**config.mk**
```make
export PLATFORM = ihp-sg13g2
export DESIGN_NAME = uart_rx_sequencer_flat
export DESIGN_NICKNAME = d
export VERILOG_FILES = /design/src/rtl/uart_rx_sequencer_if.sv /design/src/rtl/uart_rx_sequencer.sv /design/src/flat_wrapper.sv
export SDC_FILE = /design/constraint.sdc
export NUM_CORES = 1
export LEC_CHECK = 0
export ABC_AREA = 1
export BUFFER_PORTS_ARGS = -buffer_cell sg13g2_buf_2
export CELL_PAD_IN_SITES_DETAIL_PLACEMENT = 1
export CELL_PAD_IN_SITES_GLOBAL_PLACEMENT = 2
export CORE_MARGIN = 25
export CORE_UTILIZATION = 41
export CTS_CLUSTER_DIAMETER = 60
export CTS_CLUSTER_SIZE = 7
export DETAILED_ROUTE_END_ITERATION = 8
export PLACE_DENSITY = 0.86
export SLEW_MARGIN = 5
export SYNTH_ARGS = -nofsm -noshare
export SYNTH_HDL_FRONTEND = slang
export SYNTH_SLANG_ARGS = --single-unit
```
**constraint.sdc**
```tcl
create_clock -name clk -period 2.2 [get_ports clk]
set_input_delay 0.55 -clock clk [delete_from_list [all_inputs] [get_ports clk]]
set_output_delay 0.55 -clock clk [all_outputs]
set_load 0.01 [all_outputs]
```
**src/rtl/uart_rx_sequencer_if.sv**
```systemverilog
// Signal bundle between the UART RX sequencer and its neighbours: synchronized
// RX line and APB controls in, SIPO/RX-buffer strobes and sticky status out.
interface uart_rx_sequencer_if #(
    parameter int unsigned PERIOD_W = 14
);
    logic                serial_in;
    logic [PERIOD_W-1:0] bit_period;
    logic                data_read;
    logic                shift_strobe;
    logic                load_buffer;
    logic                rx_busy;
    logic                data_ready;
    logic                framing_error;
    logic                overrun_error;
    logic                parity_error;

    modport slave (
        input  serial_in, bit_period, data_read,
        output shift_strobe, load_buffer, rx_busy,
               data_ready, framing_error, overrun_error, parity_error
    );

    modport master (
        output serial_in, bit_period, data_read,
        input  shift_strobe, load_buffer, rx_busy,
               data_ready, framing_error, overrun_error, parity_error
    );
endinterface

```
**src/rtl/uart_rx_sequencer.sv**
```systemverilog
// Receive control unit of the APB UART: start detect, bit timing, SIPO strobes,
// RX buffer load and sticky status. Optional even-parity check via PARITY_CHECK_EN.
module uart_rx_sequencer #(
    parameter int unsigned DATA_BITS = 8,
    parameter int unsigned PERIOD_W  = 14
) (
    input  logic                clk,
    input  logic                n_rst,
    uart_rx_sequencer_if.slave  rx_bus
);

    localparam int unsigned CNT_W = $clog2(DATA_BITS + 1);
    localparam logic [PERIOD_W-1:0] MIN_PERIOD = PERIOD_W'(2);

    typedef enum logic [2:0] {
        S_IDLE,
        S_START_CHK,
        S_DATA,
`ifdef PARITY_CHECK_EN
        S_PARITY,
`endif
        S_STOP,
        S_LOAD
    } state_e;

    state_e              state_q, state_d;
    logic                prev_rx_q, prev_rx_d;
    logic [PERIOD_W-1:0] tmr_q, tmr_d;
    logic [PERIOD_W-1:0] period_q, period_d;
    logic [CNT_W-1:0]    bit_cnt_q, bit_cnt_d;
    logic                stop_ok_q, stop_ok_d;
    logic                shift_strobe_q, shift_strobe_d;
    logic                load_buffer_q, load_buffer_d;
    logic                rx_busy_q, rx_busy_d;
    logic                data_ready_q, data_ready_d;
    logic                framing_error_q, framing_error_d;
    logic                overrun_error_q, overrun_error_d;
`ifdef PARITY_CHECK_EN
    logic                par_acc_q, par_acc_d;
    logic                par_bad_q, par_bad_d;
    logic                parity_error_q, parity_error_d;
`endif

    logic                serial_in;
    logic                data_read;
    logic [PERIOD_W-1:0] period_clamped;
    logic [CNT_W-1:0]    bit_cnt_inc;
    logic                tmr_done;

    assign serial_in      = rx_bus.serial_in;
    assign data_read      = rx_bus.data_read;
    assign period_clamped = (rx_bus.bit_period < MIN_PERIOD) ? MIN_PERIOD : rx_bus.bit_period;
    assign bit_cnt_inc    = bit_cnt_q + CNT_W'(1);
    assign tmr_done       = (tmr_q == PERIOD_W'(1));

    // State and registered outputs
    always_ff @(posedge clk or negedge n_rst) begin
        if (!n_rst) begin
            state_q         <= S_IDLE;
            prev_rx_q       <= 1'b1;
            tmr_q           <= '0;
            period_q        <= '0;
            bit_cnt_q       <= '0;
            stop_ok_q       <= 1'b0;
            shift_strobe_q  <= 1'b0;
            load_buffer_q   <= 1'b0;
            rx_busy_q       <= 1'b0;
            data_ready_q    <= 1'b0;
            framing_error_q <= 1'b0;
            overrun_error_q <= 1'b0;
`ifdef PARITY_CHECK_EN
            par_acc_q       <= 1'b0;
            par_bad_q       <= 1'b0;
            parity_error_q  <= 1'b0;
`endif
        end else begin
            state_q         <= state_d;
            prev_rx_q       <= prev_rx_d;
            tmr_q           <= tmr_d;
            period_q        <= period_d;
            bit_cnt_q       <= bit_cnt_d;
            stop_ok_q       <= stop_ok_d;
            shift_strobe_q  <= shift_strobe_d;
            load_buffer_q   <= load_buffer_d;
            rx_busy_q       <= rx_busy_d;
            data_ready_q    <= data_ready_d;
            framing_error_q <= framing_error_d;
            overrun_error_q <= overrun_error_d;
`ifdef PARITY_CHECK_EN
            par_acc_q       <= par_acc_d;
            par_bad_q       <= par_bad_d;
            parity_error_q  <= parity_error_d;
`endif
        end
    end

    // Next state; each timed state acts in the cycle its timer reads 1
    always_comb begin
        state_d         = state_q;
        prev_rx_d       = serial_in;
        tmr_d           = (tmr_q != '0) ? tmr_q - PERIOD_W'(1) : tmr_q;
        period_d        = period_q;
        bit_cnt_d       = bit_cnt_q;
        stop_ok_d       = stop_ok_q;
        shift_strobe_d  = 1'b0;
        load_buffer_d   = 1'b0;
        data_ready_d    = data_ready_q;
        framing_error_d = framing_error_q;
        overrun_error_d = overrun_error_q;
`ifdef PARITY_CHECK_EN
        par_acc_d       = par_acc_q;
        par_bad_d       = par_bad_q;
        parity_error_d  = parity_error_q;
`endif

        // Read clears status; sets further down win
        if (data_read) begin
            data_ready_d    = 1'b0;
            framing_error_d = 1'b0;
            overrun_error_d = 1'b0;
`ifdef PARITY_CHECK_EN
            parity_error_d  = 1'b0;
`endif
        end

        unique case (state_q)
            S_IDLE: begin
                if (prev_rx_q && !serial_in) begin
                    state_d  = S_START_CHK;
                    period_d = period_clamped;
                    tmr_d    = period_clamped >> 1;
                end
            end
            S_START_CHK: begin
                if (tmr_done) begin
                    if (!serial_in) begin
                        state_d   = S_DATA;
                        tmr_d     = period_q;
                        bit_cnt_d = '0;
`ifdef PARITY_CHECK_EN
                        par_acc_d = 1'b0;
`endif
                    end else begin
                        state_d = S_IDLE;
                        tmr_d   = '0;
                    end
                end
            end
            S_DATA: begin
                if (tmr_done) begin
                    shift_strobe_d = 1'b1;
                    bit_cnt_d      = bit_cnt_inc;
                    tmr_d          = period_q;
`ifdef PARITY_CHECK_EN
                    par_acc_d      = par_acc_q ^ serial_in;
`endif
                    if (bit_cnt_inc >= CNT_W'(DATA_BITS)) begin
`ifdef PARITY_CHECK_EN
                        state_d = S_PARITY;
`else
                        state_d = S_STOP;
`endif
                    end
                end
            end
`ifdef PARITY_CHECK_EN
            S_PARITY: begin
                if (tmr_done) begin
                    par_bad_d = par_acc_q ^ serial_in;
                    state_d   = S_STOP;
                    tmr_d     = period_q;
                end
            end
`endif
            S_STOP: begin
                if (tmr_done) begin
                    stop_ok_d     = serial_in;
                    load_buffer_d = serial_in;
                    state_d       = S_LOAD;
                    tmr_d         = '0;
                end
            end
            S_LOAD: begin
                state_d = S_IDLE;
                if (stop_ok_q) begin
                    data_ready_d = 1'b1;
                    if (data_ready_q && !data_read) begin
                        overrun_error_d = 1'b1;
                    end
                end else begin
                    framing_error_d = 1'b1;
                end
`ifdef PARITY_CHECK_EN
                if (par_bad_q) begin
                    parity_error_d = 1'b1;
                end
`endif
            end
            default: begin
                state_d = S_IDLE;
                tmr_d   = '0;
            end
        endcase

        rx_busy_d = (state_d != S_IDLE);
    end

    assign rx_bus.shift_strobe  = shift_strobe_q;
    assign rx_bus.load_buffer   = load_buffer_q;
    assign rx_bus.rx_busy       = rx_busy_q;
    assign rx_bus.data_ready    = data_ready_q;
    assign rx_bus.framing_error = framing_error_q;
    assign rx_bus.overrun_error = overrun_error_q;
`ifdef PARITY_CHECK_EN
    assign rx_bus.parity_error  = parity_error_q;
`else
    assign rx_bus.parity_error  = 1'b0;
`endif

endmodule

```
**src/flat_wrapper.sv**
```systemverilog
// flat-port wrapper written by rule: the top's interface ports become plain ports
module uart_rx_sequencer_flat 
#(
    parameter int unsigned DATA_BITS = 8,
    parameter int unsigned PERIOD_W  = 14
)
  (clk, n_rst, rx_bus_serial_in, rx_bus_bit_period, rx_bus_data_read, rx_bus_shift_strobe, rx_bus_load_buffer, rx_bus_rx_busy, rx_bus_data_ready, rx_bus_framing_error, rx_bus_overrun_error, rx_bus_parity_error);
  uart_rx_sequencer_if #(.PERIOD_W(PERIOD_W)) rx_bus_i ();
  input  logic clk;
  input  logic n_rst;
  input wire logic [$bits(rx_bus_i.serial_in)-1:0] rx_bus_serial_in;
  input wire logic [$bits(rx_bus_i.bit_period)-1:0] rx_bus_bit_period;
  input wire logic [$bits(rx_bus_i.data_read)-1:0] rx_bus_data_read;
  output wire logic [$bits(rx_bus_i.shift_strobe)-1:0] rx_bus_shift_strobe;
  output wire logic [$bits(rx_bus_i.load_buffer)-1:0] rx_bus_load_buffer;
  output wire logic [$bits(rx_bus_i.rx_busy)-1:0] rx_bus_rx_busy;
  output wire logic [$bits(rx_bus_i.data_ready)-1:0] rx_bus_data_ready;
  output wire logic [$bits(rx_bus_i.framing_error)-1:0] rx_bus_framing_error;
  output wire logic [$bits(rx_bus_i.overrun_error)-1:0] rx_bus_overrun_error;
  output wire logic [$bits(rx_bus_i.parity_error)-1:0] rx_bus_parity_error;
  assign rx_bus_i.serial_in = rx_bus_serial_in;
  assign rx_bus_i.bit_period = rx_bus_bit_period;
  assign rx_bus_i.data_read = rx_bus_data_read;
  assign rx_bus_shift_strobe = rx_bus_i.shift_strobe;
  assign rx_bus_load_buffer = rx_bus_i.load_buffer;
  assign rx_bus_rx_busy = rx_bus_i.rx_busy;
  assign rx_bus_data_ready = rx_bus_i.data_ready;
  assign rx_bus_framing_error = rx_bus_i.framing_error;
  assign rx_bus_overrun_error = rx_bus_i.overrun_error;
  assign rx_bus_parity_error = rx_bus_i.parity_error;
  uart_rx_sequencer #(.DATA_BITS(DATA_BITS), .PERIOD_W(PERIOD_W)) u_core (.clk(clk), .n_rst(n_rst), .rx_bus(rx_bus_i));
endmodule
```
# Word level (Yosys, flattened, before mapping)
# Index checks and enable logic that the tools add are counted.
dict set report word_totals {
  register_bits 43
  input_bits 18
  wordCells 68
}
dict set report classes {
  add_sub_neg 2
  n_lt_le_gt_ge 2
  eq_ne 8
  mux 33
  n_reduce_logical 11
}
# cell count
set op_table {}
lappend op_table {{14-bit 2-to-1 mux} 7}
lappend op_table {{14-bit case mux with 5 select lines} 1}
lappend op_table {{3-bit 2-to-1 mux} 5}
lappend op_table {{14-bit by 1-bit equality test with 1-bit output (second input constant)} 1}
lappend op_table {{14-bit by 2-bit < comparator with 1-bit output (second input constant)} 1}
lappend op_table {{1-bit 2-to-1 mux} 14}
lappend op_table {{14-bit nonzero test} 1}
lappend op_table {{14-bit by 1-bit subtractor with 14-bit output (second input constant)} 1}
lappend op_table {{4-bit 2-to-1 mux} 3}
lappend op_table {{3-bit case mux with 4 select lines} 1}
lappend op_table {{4-bit case mux with 2 select lines} 1}
lappend op_table {{3-bit by 2-bit equality test with 1-bit output (second input constant)} 2}
lappend op_table {{4-bit by 1-bit adder with 4-bit output (second input constant)} 1}
lappend op_table {{4-bit greater-or-equal comparator (second input constant)} 1}
lappend op_table {{2-bit by 1-bit != test with 1-bit output (second input constant)} 2}
lappend op_table {{2-bit AND reduction} 2}
lappend op_table {{4-bit AND reduction} 1}
lappend op_table {{3-bit by 1-bit equality test with 1-bit output (second input constant)} 1}
lappend op_table {{3-bit equality test (second input constant)} 1}
lappend op_table {{3-bit zero test} 1}
lappend op_table {{3-bit nonzero test} 1}
lappend op_table {{1-bit logical AND} 2}
lappend op_table {{1-bit zero test} 2}
lappend op_table {{2-bit 2-to-1 mux} 1}
lappend op_table {{other kinds (2)} 2}

# Longest topological paths before layout
# Gate-level depths: netlist of run 1.
dict set report logic_depth {
  word_depth 6
  ltp_mapped 10
}

# Worst setup path after synthesis of run 1
# No wires, ideal clock.
dict set report synth_path {
  path_kind {in2reg}
  startpoint {in rx_bus_serial_in}
  endpoint {reg u_core.tmr_q[10]}
  t_arrival_ns 1.146
  required_ns 2.083
  slack_ns 0.937
  stages 8
  path_buffers 2
  cell_sequence {nor2_1 -> nand2_1 -> nand2_1 -> nand3_1 -> buf_4 -> buf_4 -> o21ai_1 -> nand2b_2}
}
dict set report synth_between {
  elab_chain_len 4
}
# element line
set synth_lines {}
lappend synth_lines {{start, declared} flat_wrapper.sv:11} ;# input wire logic [$bits(rx_bus_i.serial_in)-1:0] rx_bus_serial_in;
lappend synth_lines {{1-bit zero test} uart_rx_sequencer.sv:128} ;# if (prev_rx_q && !serial_in) begin
lappend synth_lines {{1-bit logical AND} uart_rx_sequencer.sv:128}
lappend synth_lines {{14-bit 2-to-1 mux} uart_rx_sequencer.sv:128}
lappend synth_lines {{14-bit case mux with 5 select lines (*)} uart_rx_sequencer.sv:126} ;# unique case (state_q)
lappend synth_lines {{via u_core.tmr_d[10]} uart_rx_sequencer.sv:28} ;# logic [PERIOD_W-1:0] tmr_q, tmr_d;
lappend synth_lines {{end signal, assigned} uart_rx_sequencer.sv:79} ;# tmr_q <= tmr_d;
lappend synth_lines {{end, declared} uart_rx_sequencer.sv:28}
# Mark *: on every way through the listed nets, which the timed path passes. The rest lies on a longest branch.
# A chain may end at the register's enable or synchronous reset.

# Worst setup path after layout of run 1
dict set report layout_path {
  startpoint {in rx_bus_serial_in}
  endpoint {reg u_core.tmr_q[3]}
}
# The elaborated chain is that of the path after synthesis.

==> results.cfg, run 1 <==
[cts]
cts_buffer_depth = 2
post-cts-setup-buffers = 0
cts.clk_slew.worst_paths_ns = 0.05
cts_made_buffers = 9
cts.sink_count = 43
cts_max_level = 3
insertion_delay_ns = 0.23
root_buffer = buf_4
cts_tree = built
cts_resized = 0
cts-hold-fix-buffers = 0

[detailed_routing]
dr_wl_metal4_um = 39
drt_iter0_drc = 107
viasPerCell = 5.44
drc = 0
routed_wl_um = 7180
wl_metal3_um = 3250
routedWlPerCell_um = 23.1
wl_metal2_um = 3890
ant_nets = 0
dr.pass1.iters = 4
vias = 1693

[yosys]
syn-instance-count = 265
synth-xor-area-share_pct = 3.58
synth_area_per_cell_um2 = 15.3
synth_ff_type = dfrbpq_1
synth-seq-cells = 43
seq_area_frac_synth_pct = 51.9
synthMuxAreaShare_pct = 0.447
yosys.area_share.simple_pct = 26.5
synth_nets = 283
synth_comb_area_leader = simple AND/OR/NAND/NOR gates
synth_compound_area_share_pct = 8.81
ys_types = 29
synth_area_um2 = 4060
synth_warnings = 1

[setup_path]
cp_max_fo = 8
critPathLaunchType = primary input
critical_path_required_ns = 2.32
worstPathArrival_ns = 1.51
r2r-start = u_core.tmr_q[0]$_DFF_PN0_
worstRegToRegCells = 8
timing.rr.end = u_core.tmr_q[4]$_DFF_PN0_
slowest_stage = and2_1
critPathMaxStageDelay_ns = 0.18
reg2reg_slack_ns = 0.84
crit_type = primary input to flip-flop
endpoint_kind = flip-flop
path_cells = buf_2 > nor2_1 > and2_1 > inv_1 > buf_1 > nor2_1 > inv_1 > o21ai_1 > nand2b_2

[worst_hold_path]
hold_depth = 2
hold_path_class = flip-flop to flip-flop
hold_start = u_core.rx_bus.overrun_error$_DFF_PN0_
worstHoldEndpoint = u_core.rx_bus.overrun_error$_DFF_PN0_

[placed_design]
post-place-ws_ns = 0.558
gp_congestion = 0.480
dpl.hpwl_um = 5690
postPlaceCellArea_um2 = 4300
port_buffers = 23
place_inst = 297

[timing]
max_freq_mhz = 715
rsz0062_at_grt = no
hold_violations = 0
setup_slack_ns = 0.801
relSlewSlack_pct = 89.7
tightest_slew_ns = 0.258
fin_crit_sh_pct = 63.6
finalSetupViolCount = 0
finalSetupTns_ns = 0
finalMaxSlewViolations = 0
fin_skew_ns = 0.00753
fanout_violations = 0
finalCriticalPeriod_ns = 1.40

[cells_and_area]
fin_cells = 311
drive_gt1_share_pct = 22.2
num-nets-final = 326
fin_util_pct = 47.7
area_delta_synth_final_pct = 9.75
antennaDiodeCount = 0
finish.instance_area_um2 = 4450

[global_routing]
grt_overflow = 0
track_usage_pct = 4.86
grt_pass1_vias = 1910
grt_pass1_wl_um = 12000
antenna_found_initial = 0
grt_max_degree = 9

[die]
top_level_ports = 25
core_region_area_um2 = 9340
nWellTaps = 0
rows = 25
die_area_um2 = 22300
initial_core_util_pct = 43.4
chipWidth_um = 149
die_y_um = 149

[run_status]
status = finished, final reports clean

[power_and_ir_drop]
pwr_density_cell_nw_per_um2 = 557
power_leakage_uw = 0.298
peakVddDrop_mv = 4.53

[job]
drv_cap = 0
[synthesized netlist by cell type, types with 5 or more instances]
cell type / count / area (um^2)
nand2_1: 32 / 232
xnor2_1: 7 / 102
o21ai_1: 33 / 299
nand2b_2: 10 / 145
nor2_2: 8 / 87.1
dfrbpq_1: 43 / 2110
nand3_1: 11 / 99.8
nor2_1: 27 / 196
inv_1: 45 / 245
nand2_2: 12 / 131
nand2b_1: 5 / 45.4
[final cells by class]
| type | instances | area [um^2] |
|---|---|---|
| inverters | 47 | 259 |
| clock inverters | 5 | 27.2 |
| flip-flops and latches | 43 | 2110 |
| tie cells | 1 | 7.26 |
| multi-input cells | 167 | 1590 |
| clock buffers | 9 | 131 |
| fillers | 664 | 4890 |
| repair buffers | 39 | 328 |
[how the worst max path moves through the flow]
stage,from,end,slack [ns],cells past startpoint
after floorplan,rx_bus_serial_in,u_core.tmr_q[10]$_DFF_PN0_,0.94,8
after global placement,rx_bus_serial_in,u_core.tmr_q[4]$_DFF_PN0_,0.55,9
after detailed placement,rx_bus_serial_in,u_core.tmr_q[3]$_DFF_PN0_,0.56,9
after CTS,rx_bus_serial_in,u_core.tmr_q[3]$_DFF_PN0_,0.80,9
after global routing,rx_bus_serial_in,u_core.tmr_q[3]$_DFF_PN0_,0.67,9
final,rx_bus_serial_in,u_core.tmr_q[3]$_DFF_PN0_,0.80,9
[registers in the layout (all words and copies together) (netlist names)]
name and count:
u_core.rx_bus.rx_busy 1, u_core.rx_bus.framing_error 1, u_core.state_q 3, u_core.rx_bus.shift_strobe 1, u_core.period_q 14, u_core.rx_bus.data_ready 1, u_core.prev_rx_q 1, u_core.rx_bus.load_buffer 1
u_core.rx_bus.overrun_error 1, u_core.stop_ok_q 1, u_core.tmr_q 14, u_core.bit_cnt_q 4
[critical path, delay by kind of cell]
| family | cells | cell delay (ns) |
|---|---|---|
| buf+inv | 4 | 0.43 |
| compound gates | 1 | 0.06 |
| simple gates | 4 | 0.47 |
[through the flow]
step	total power [uW]	hold WS, ns
final	2480	0.289
after global routing	2630	0.315
after CTS	2500	0.292
after detailed placement	2160	0.279
after global placement	2130	0.274
after floorplan	2010	0.268
[cells in the final DEF (no fill, tap or decap)]
master and n:
a21o_1 2, a21oi_1 2, a21oi_2 1, and2_1 2, and2_2 1, buf_1 14
buf_2 25, buf_4 9, dfrbpq_1 43, inv_1 50, inv_2 2, mux2_1 1
nand2_1 32, nand2_2 12, nand2b_1 5, nand2b_2 10, nand3_1 11, nand3b_1 3
nand4_1 2, nor2_1 27, nor2_2 8, nor3_1 3, nor4_1 1, o21ai_1 33
or2_2 1, tielo 1, xnor2_1 7, xor2_1 3
[power by group]
group | total (uW) | internal, uW | switching [uW]
logic | 609 | 268 | 341
registers | 1530 | 1430 | 100
clock network | 342 | 157 | 184
[cell families after synthesis]
kind of cell	after synthesis
and+or+nand+nor	118
buffers and inverters	54
DFF	43
AOI/OAI and AO/OA	38
xor gates and xnor gates	10
muxes	1
other	1
[routing by layer]
layer	share of wire, %	GRT usage (%)	vias up
Metal5	0	0	-
Metal4	0.54	0	0
Metal3	45	7.35	8
Metal2	54	12.7	744
Metal1	-	-	941
No activity file was read; power rests on OpenSTA's default activity.
==> inputs of run 2 (changes only) <==
- CORE_UTILIZATION: 41 -> 38
- PLACE_DENSITY: 0.86 -> 0.81
- clock period: 2.2 -> 1.3 ns (I/O delays scaled with it)
==> run 2 against run 1 <==
Against the previous run:
- critical path depth down 2
- setup slack got worse by 0.68 ns
- combinational power is 69% higher
- via count hardly changed
- register-to-register slack lost 0.71 ns
- first-iteration DRC count down 10%
- critical path type is now flip-flop to flip-flop
- critical endpoint is now u_core.tmr_q[2]$_DFF_PN0_
- highest routed layer unchanged
==> results.cfg, run 2 (same netlist as run 1, synthesis figures left out) <==
[global_routing]
grt_pass1_wl_um = 11800
grt_overflow = 0
track_usage_pct = 4.62
grt_max_degree = 9
antenna_found_initial = 0
grt_pass1_vias = 1938

[setup_path]
critPathLaunchType = flip-flop
worstPathArrival_ns = 1.30
crit_type = flip-flop to flip-flop
critical_path_required_ns = 1.42
endpoint_kind = flip-flop
cp_max_fo = 5

[power_and_ir_drop]
pwr_density_cell_nw_per_um2 = 936
power_leakage_uw = 0.345
fin_total_pwr_uw = 4190
peakVddDrop_mv = 5.08

[timing]
fin_crit_sh_pct = 90.3
finalSetupViolCount = 0
tightest_slew_ns = 0.240
finalSetupTns_ns = 0
finalCriticalPeriod_ns = 1.17
rsz0062_at_grt = no
finalMaxSlewViolations = 0
max_freq_mhz = 852
relSlewSlack_pct = 90.4
fanout_violations = 0
fin_skew_ns = 0.00477
hold_violations = 0

[cells_and_area]
largestRegisters = u_core.period_q (14), u_core.tmr_q (14), u_core.bit_cnt_q (4)
final_common_cell = inv_1
multiInputGateArea_um2 = 1600
antennaDiodeCount = 0
finish.instance_area_um2 = 4480
most-common-layout-cells = 50 x inv_1, 43 x dfrbpq_1, 33 x o21ai_1, 32 x nand2_1, 28 x buf_2
layout.area.seq_um2 = 2110
num-nets-final = 328
area_delta_synth_final_pct = 10.3
nFillCells = 714
drive_gt1_share_pct = 23.3

[die]
core_region_area_um2 = 10100
top_level_ports = 25
die_y_um = 153
chipWidth_um = 153
nWellTaps = 0
initial_core_util_pct = 40.2
rows = 26
die_area_um2 = 23500

[cts]
cts_resized = 0
root_buffer = buf_4
cts-hold-fix-buffers = 0
cts_tree = built
cts.sink_count = 43
insertion_delay_ns = 0.24
cts_made_buffers = 9
cts_buffer_depth = 2
cts.clk_slew.worst_paths_ns = 0.04
cts_max_level = 3
post-cts-setup-buffers = 0

[placed_design]
port_buffers = 23
postPlaceCellArea_um2 = 4320
gp_congestion = 0.483
dpl.hpwl_um = 5730

[detailed_routing]
vias = 1694
drt_iter0_drc = 96
routed_wl_um = 7210
dr.pass1.iters = 4
ant_nets = 0
drc = 0
routedWlPerCell_um = 23.0
viasPerCell = 5.41

[job]
drv_cap = 0

[worst_hold_path]
hold_path_class = primary input to flip-flop

[run_status]
status = finished, final reports clean
## run 2: changes by cell type in the layout (fill, tap and decap cells not counted), sizes merged
cell and change:
buf +2
## run 2: final timing paths
kind                       cells past startpoint                               endpoint                             startpoint  slack, ns
setup / recovery                               7              u_core.tmr_q[2]$_DFF_PN0_            u_core.state_q[2]$_DFF_PN0_       0.13
hold / removal                                 2  u_core.rx_bus.overrun_error$_DFF_PN0_                       rx_bus_data_read       0.21
setup reg to reg                               7              u_core.tmr_q[2]$_DFF_PN0_            u_core.state_q[2]$_DFF_PN0_       0.13
hold reg to reg                                2  u_core.rx_bus.overrun_error$_DFF_PN0_  u_core.rx_bus.overrun_error$_DFF_PN0_       0.29
max in group asynchronous                      2              u_core.tmr_q[0]$_DFF_PN0_                                  n_rst       0.64
min in group asynchronous                      1         u_core.period_q[5]$_DFFE_PN0P_                                  n_rst       0.34
## run 2: final cells by class
cell class | instances | share of cell area, %
Sequential cell | 43 | 47.1
Timing Repair Buffer | 41 | 7.78
Clock buffer | 9 | 2.92
Clock inverter | 5 | 0.608
Inverter | 47 | 5.80
Multi-Input combinational cell | 167 | 35.7
Tie cell | 1 | 0.162
## run 2: routing by layer
layer / track usage [%] / up-vias / wire length (um)
Metal2: 11.3 / 744 / 3680
Metal4: 0 / 0 / 36
Metal3: 7.56 / 11 / 3490
Metal5: 0 / - / 0
Metal1: - / 939 / -
## run 2: critical path, stage by stage (launching register included)
cell,delay [ns]
dfrbpq_1,0.22
inv_2,0.06
nand3_1,0.15
nand2_1,0.10
nand3_1,0.15
buf_1,0.17
o21ai_1,0.11
nand2b_2,0.10
## run 2: report_power, final
group | internal, uW | switching [uW] | total [uW]
logic | 465 | 566 | 1030
clock network | 266 | 304 | 569
registers | 2420 | 169 | 2590
total | 3150 | 1040 | 4190
## run 2: per-stage QoR
step / cells / hold slack (ns) / utilization (%) / worst slack [ns]
final: 313 / 0.210 / 44.3 / 0.126
after global routing: 313 / 0.180 / 44.3 / 0.0223
after CTS: 313 / 0.197 / 44.3 / 0.119
after detailed placement: 299 / 0.280 / 42.8 / 0.0661
after global placement: 299 / 0.274 / 42.8 / 0.0474
after floorplan: 265 / 0.268 / - / 0.262
==> inputs of run 3 (changes only) <==
- clock period: 1.3 -> 1.1 ns (I/O delays scaled with it)
==> run 3 against run 2 <==
Against the previous run:
- first-iteration DRC count shrank 23%
- the run now ends with setup timing unresolved
- cell area is 9.8% higher
- via count is 5.7% higher
- non-clock buffer count up 32
- critical path depth rose by 1
- critical path type unchanged
- sequential share of layout area down 3.9 points
- core utilization grew 4.3 points
- die area is the same
- count of clock-buffer cells in the layout is the same
- flip-flop and latch count stayed put
- largest cell class unchanged
- worst hold slack got worse by 0.044 ns
==> results.cfg, run 3 (same netlist as run 1, synthesis figures left out) <==
[run_status]
status = complete, but fails checks
violations = setup timing

[setup_path]
crit_type = flip-flop to flip-flop
cp_max_fo = 5
critical_path_required_ns = 1.22
worstPathArrival_ns = 1.23
endpoint_kind = flip-flop
critPathLaunchType = flip-flop

[cts]
cts_tree = built
insertion_delay_ns = 0.23
cts.clk_slew.worst_paths_ns = 0.05
cts_buffer_depth = 2
cts_max_level = 3
cts_made_buffers = 9
root_buffer = buf_4
cts.sink_count = 43

[detailed_routing]
drc = 0
viasPerCell = 5.19
drt_iter0_drc = 74
vias = 1790
dr.pass1.iters = 4
routed_wl_um = 7750
routedWlPerCell_um = 22.5
ant_nets = 0

[cells_and_area]
largestRegisters = u_core.period_q (14), u_core.tmr_q (14), u_core.bit_cnt_q (4)
fin_util_pct = 48.7
finish.instance_area_um2 = 4920
antennaDiodeCount = 0
nFillCells = 735
most-common-layout-cells = 48 x inv_1, 38 x buf_1, 36 x dfrbpq_1, 33 x o21ai_1, 27 x buf_2
layout.area.seq_um2 = 2120
multiInputGateArea_um2 = 1650
final_common_cell = inv_1
num-nets-final = 360
area_delta_synth_final_pct = 21.1
drive_gt1_share_pct = 29.6
fin_cells = 345

[placed_design]
dpl.hpwl_um = 6060
port_buffers = 23
place_inst = 319
postPlaceCellArea_um2 = 4530
gp_congestion = 0.479

[power_and_ir_drop]
pwr_density_cell_nw_per_um2 = 1060
power_leakage_uw = 0.313
peakVddDrop_mv = 6.32
fin_total_pwr_uw = 5200

[die]
die_y_um = 153
top_level_ports = 25
initial_core_util_pct = 40.2
nWellTaps = 0
die_area_um2 = 23500
core_region_area_um2 = 10100
chipWidth_um = 153
rows = 26

[timing]
rsz0062_at_grt = yes
fin_skew_ns = 0.00514
fanout_violations = 0
tightest_slew_ns = 0.217
finalMaxSlewViolations = 0
relSlewSlack_pct = 91.3
finalCriticalPeriod_ns = 1.12
setup_slack_ns = -0.0173
max_freq_mhz = 895
hold_violations = 0
fin_crit_sh_pct = 102
finalSetupViolCount = 9

[global_routing]
grt_overflow = 0
grt_pass1_vias = 2038
antenna_found_initial = 0
track_usage_pct = 4.72
grt_pass1_wl_um = 12500
grt_max_degree = 9

[worst_hold_path]
hold_path_class = primary input to flip-flop

[job]
drv_cap = 0
## run 3: changes by cell type in the layout (fill, tap and decap cells not counted), sizes merged
cell and delta:
buf +32
## run 3: layout make-up
cell class              instances  share of cell area, %
clock buffers                   9                   2.66
clock inverters                 5                  0.554
inverters                      47                   5.35
multi-input cells             167                   33.5
flip-flops and latches         43                   43.1
tie cells                       1                  0.148
repair buffers                 73                   14.7
## run 3: per-stage QoR
step | TNS (ns) | setup slack [ns] | hold slack (ns)
after floorplan | 0 | 0.0842 | 0.268
after global placement | -0.0915 | -0.0395 | 0.271
after detailed placement | -0.230 | -0.0617 | 0.283
after CTS | -0.00274 | -0.00274 | 0.156
after global routing | -1.27 | -0.108 | 0.142
final | -0.0900 | -0.0173 | 0.166
## run 3: worst paths after layout
kind / depth (start not counted) / to / start / slack (ns)
max in group asynchronous: 3 / u_core.tmr_q[13]$_DFF_PN0_ / n_rst / 0.51
worst min-delay path: 2 / u_core.rx_bus.overrun_error$_DFF_PN0_ / rx_bus_data_read / 0.17
worst min register to register: 2 / u_core.rx_bus.overrun_error$_DFF_PN0_ / u_core.rx_bus.overrun_error$_DFF_PN0_ / 0.29
min in group asynchronous: 1 / u_core.rx_bus.shift_strobe$_DFF_PN0_ / n_rst / 0.29
worst max-delay path: 8 / u_core.tmr_q[11]$_DFF_PN0_ / u_core.tmr_q[2]$_DFF_PN0_ / -0.02
worst max register to register: 8 / u_core.tmr_q[11]$_DFF_PN0_ / u_core.tmr_q[2]$_DFF_PN0_ / -0.02
## run 3: routing by layer
layer,vias up,global-route usage (%),wire length (um)
Metal5,-,0,0
Metal4,0,0,36
Metal3,8,7.74,3540
Metal2,775,11.5,4170
Metal1,1007,-,-
## run 3: what timing repair did
item	in CTS	in global routing
endpoints found under the hold margin	0	0
hold buffers	0	0
pin swaps	2	13
resized for setup	4	27
setup endpoints to repair	11	23
setup buffers	3	9
## run 3: power breakdown
part / switching [uW] / internal (uW)
sequential: 181 / 2880
combinational: 787 / 676
clock: 359 / 314
total: 1330 / 3870
## run 3: worst max-delay path, stage by stage, from the launching register on
cell      delay [ns]
dfrbpq_2        0.20
nor2_2          0.11
nand2_2         0.08
nor2_2          0.10
nand4_1         0.18
and2_2          0.16
buf_8           0.09
nand2_2         0.03
nand2b_1        0.05
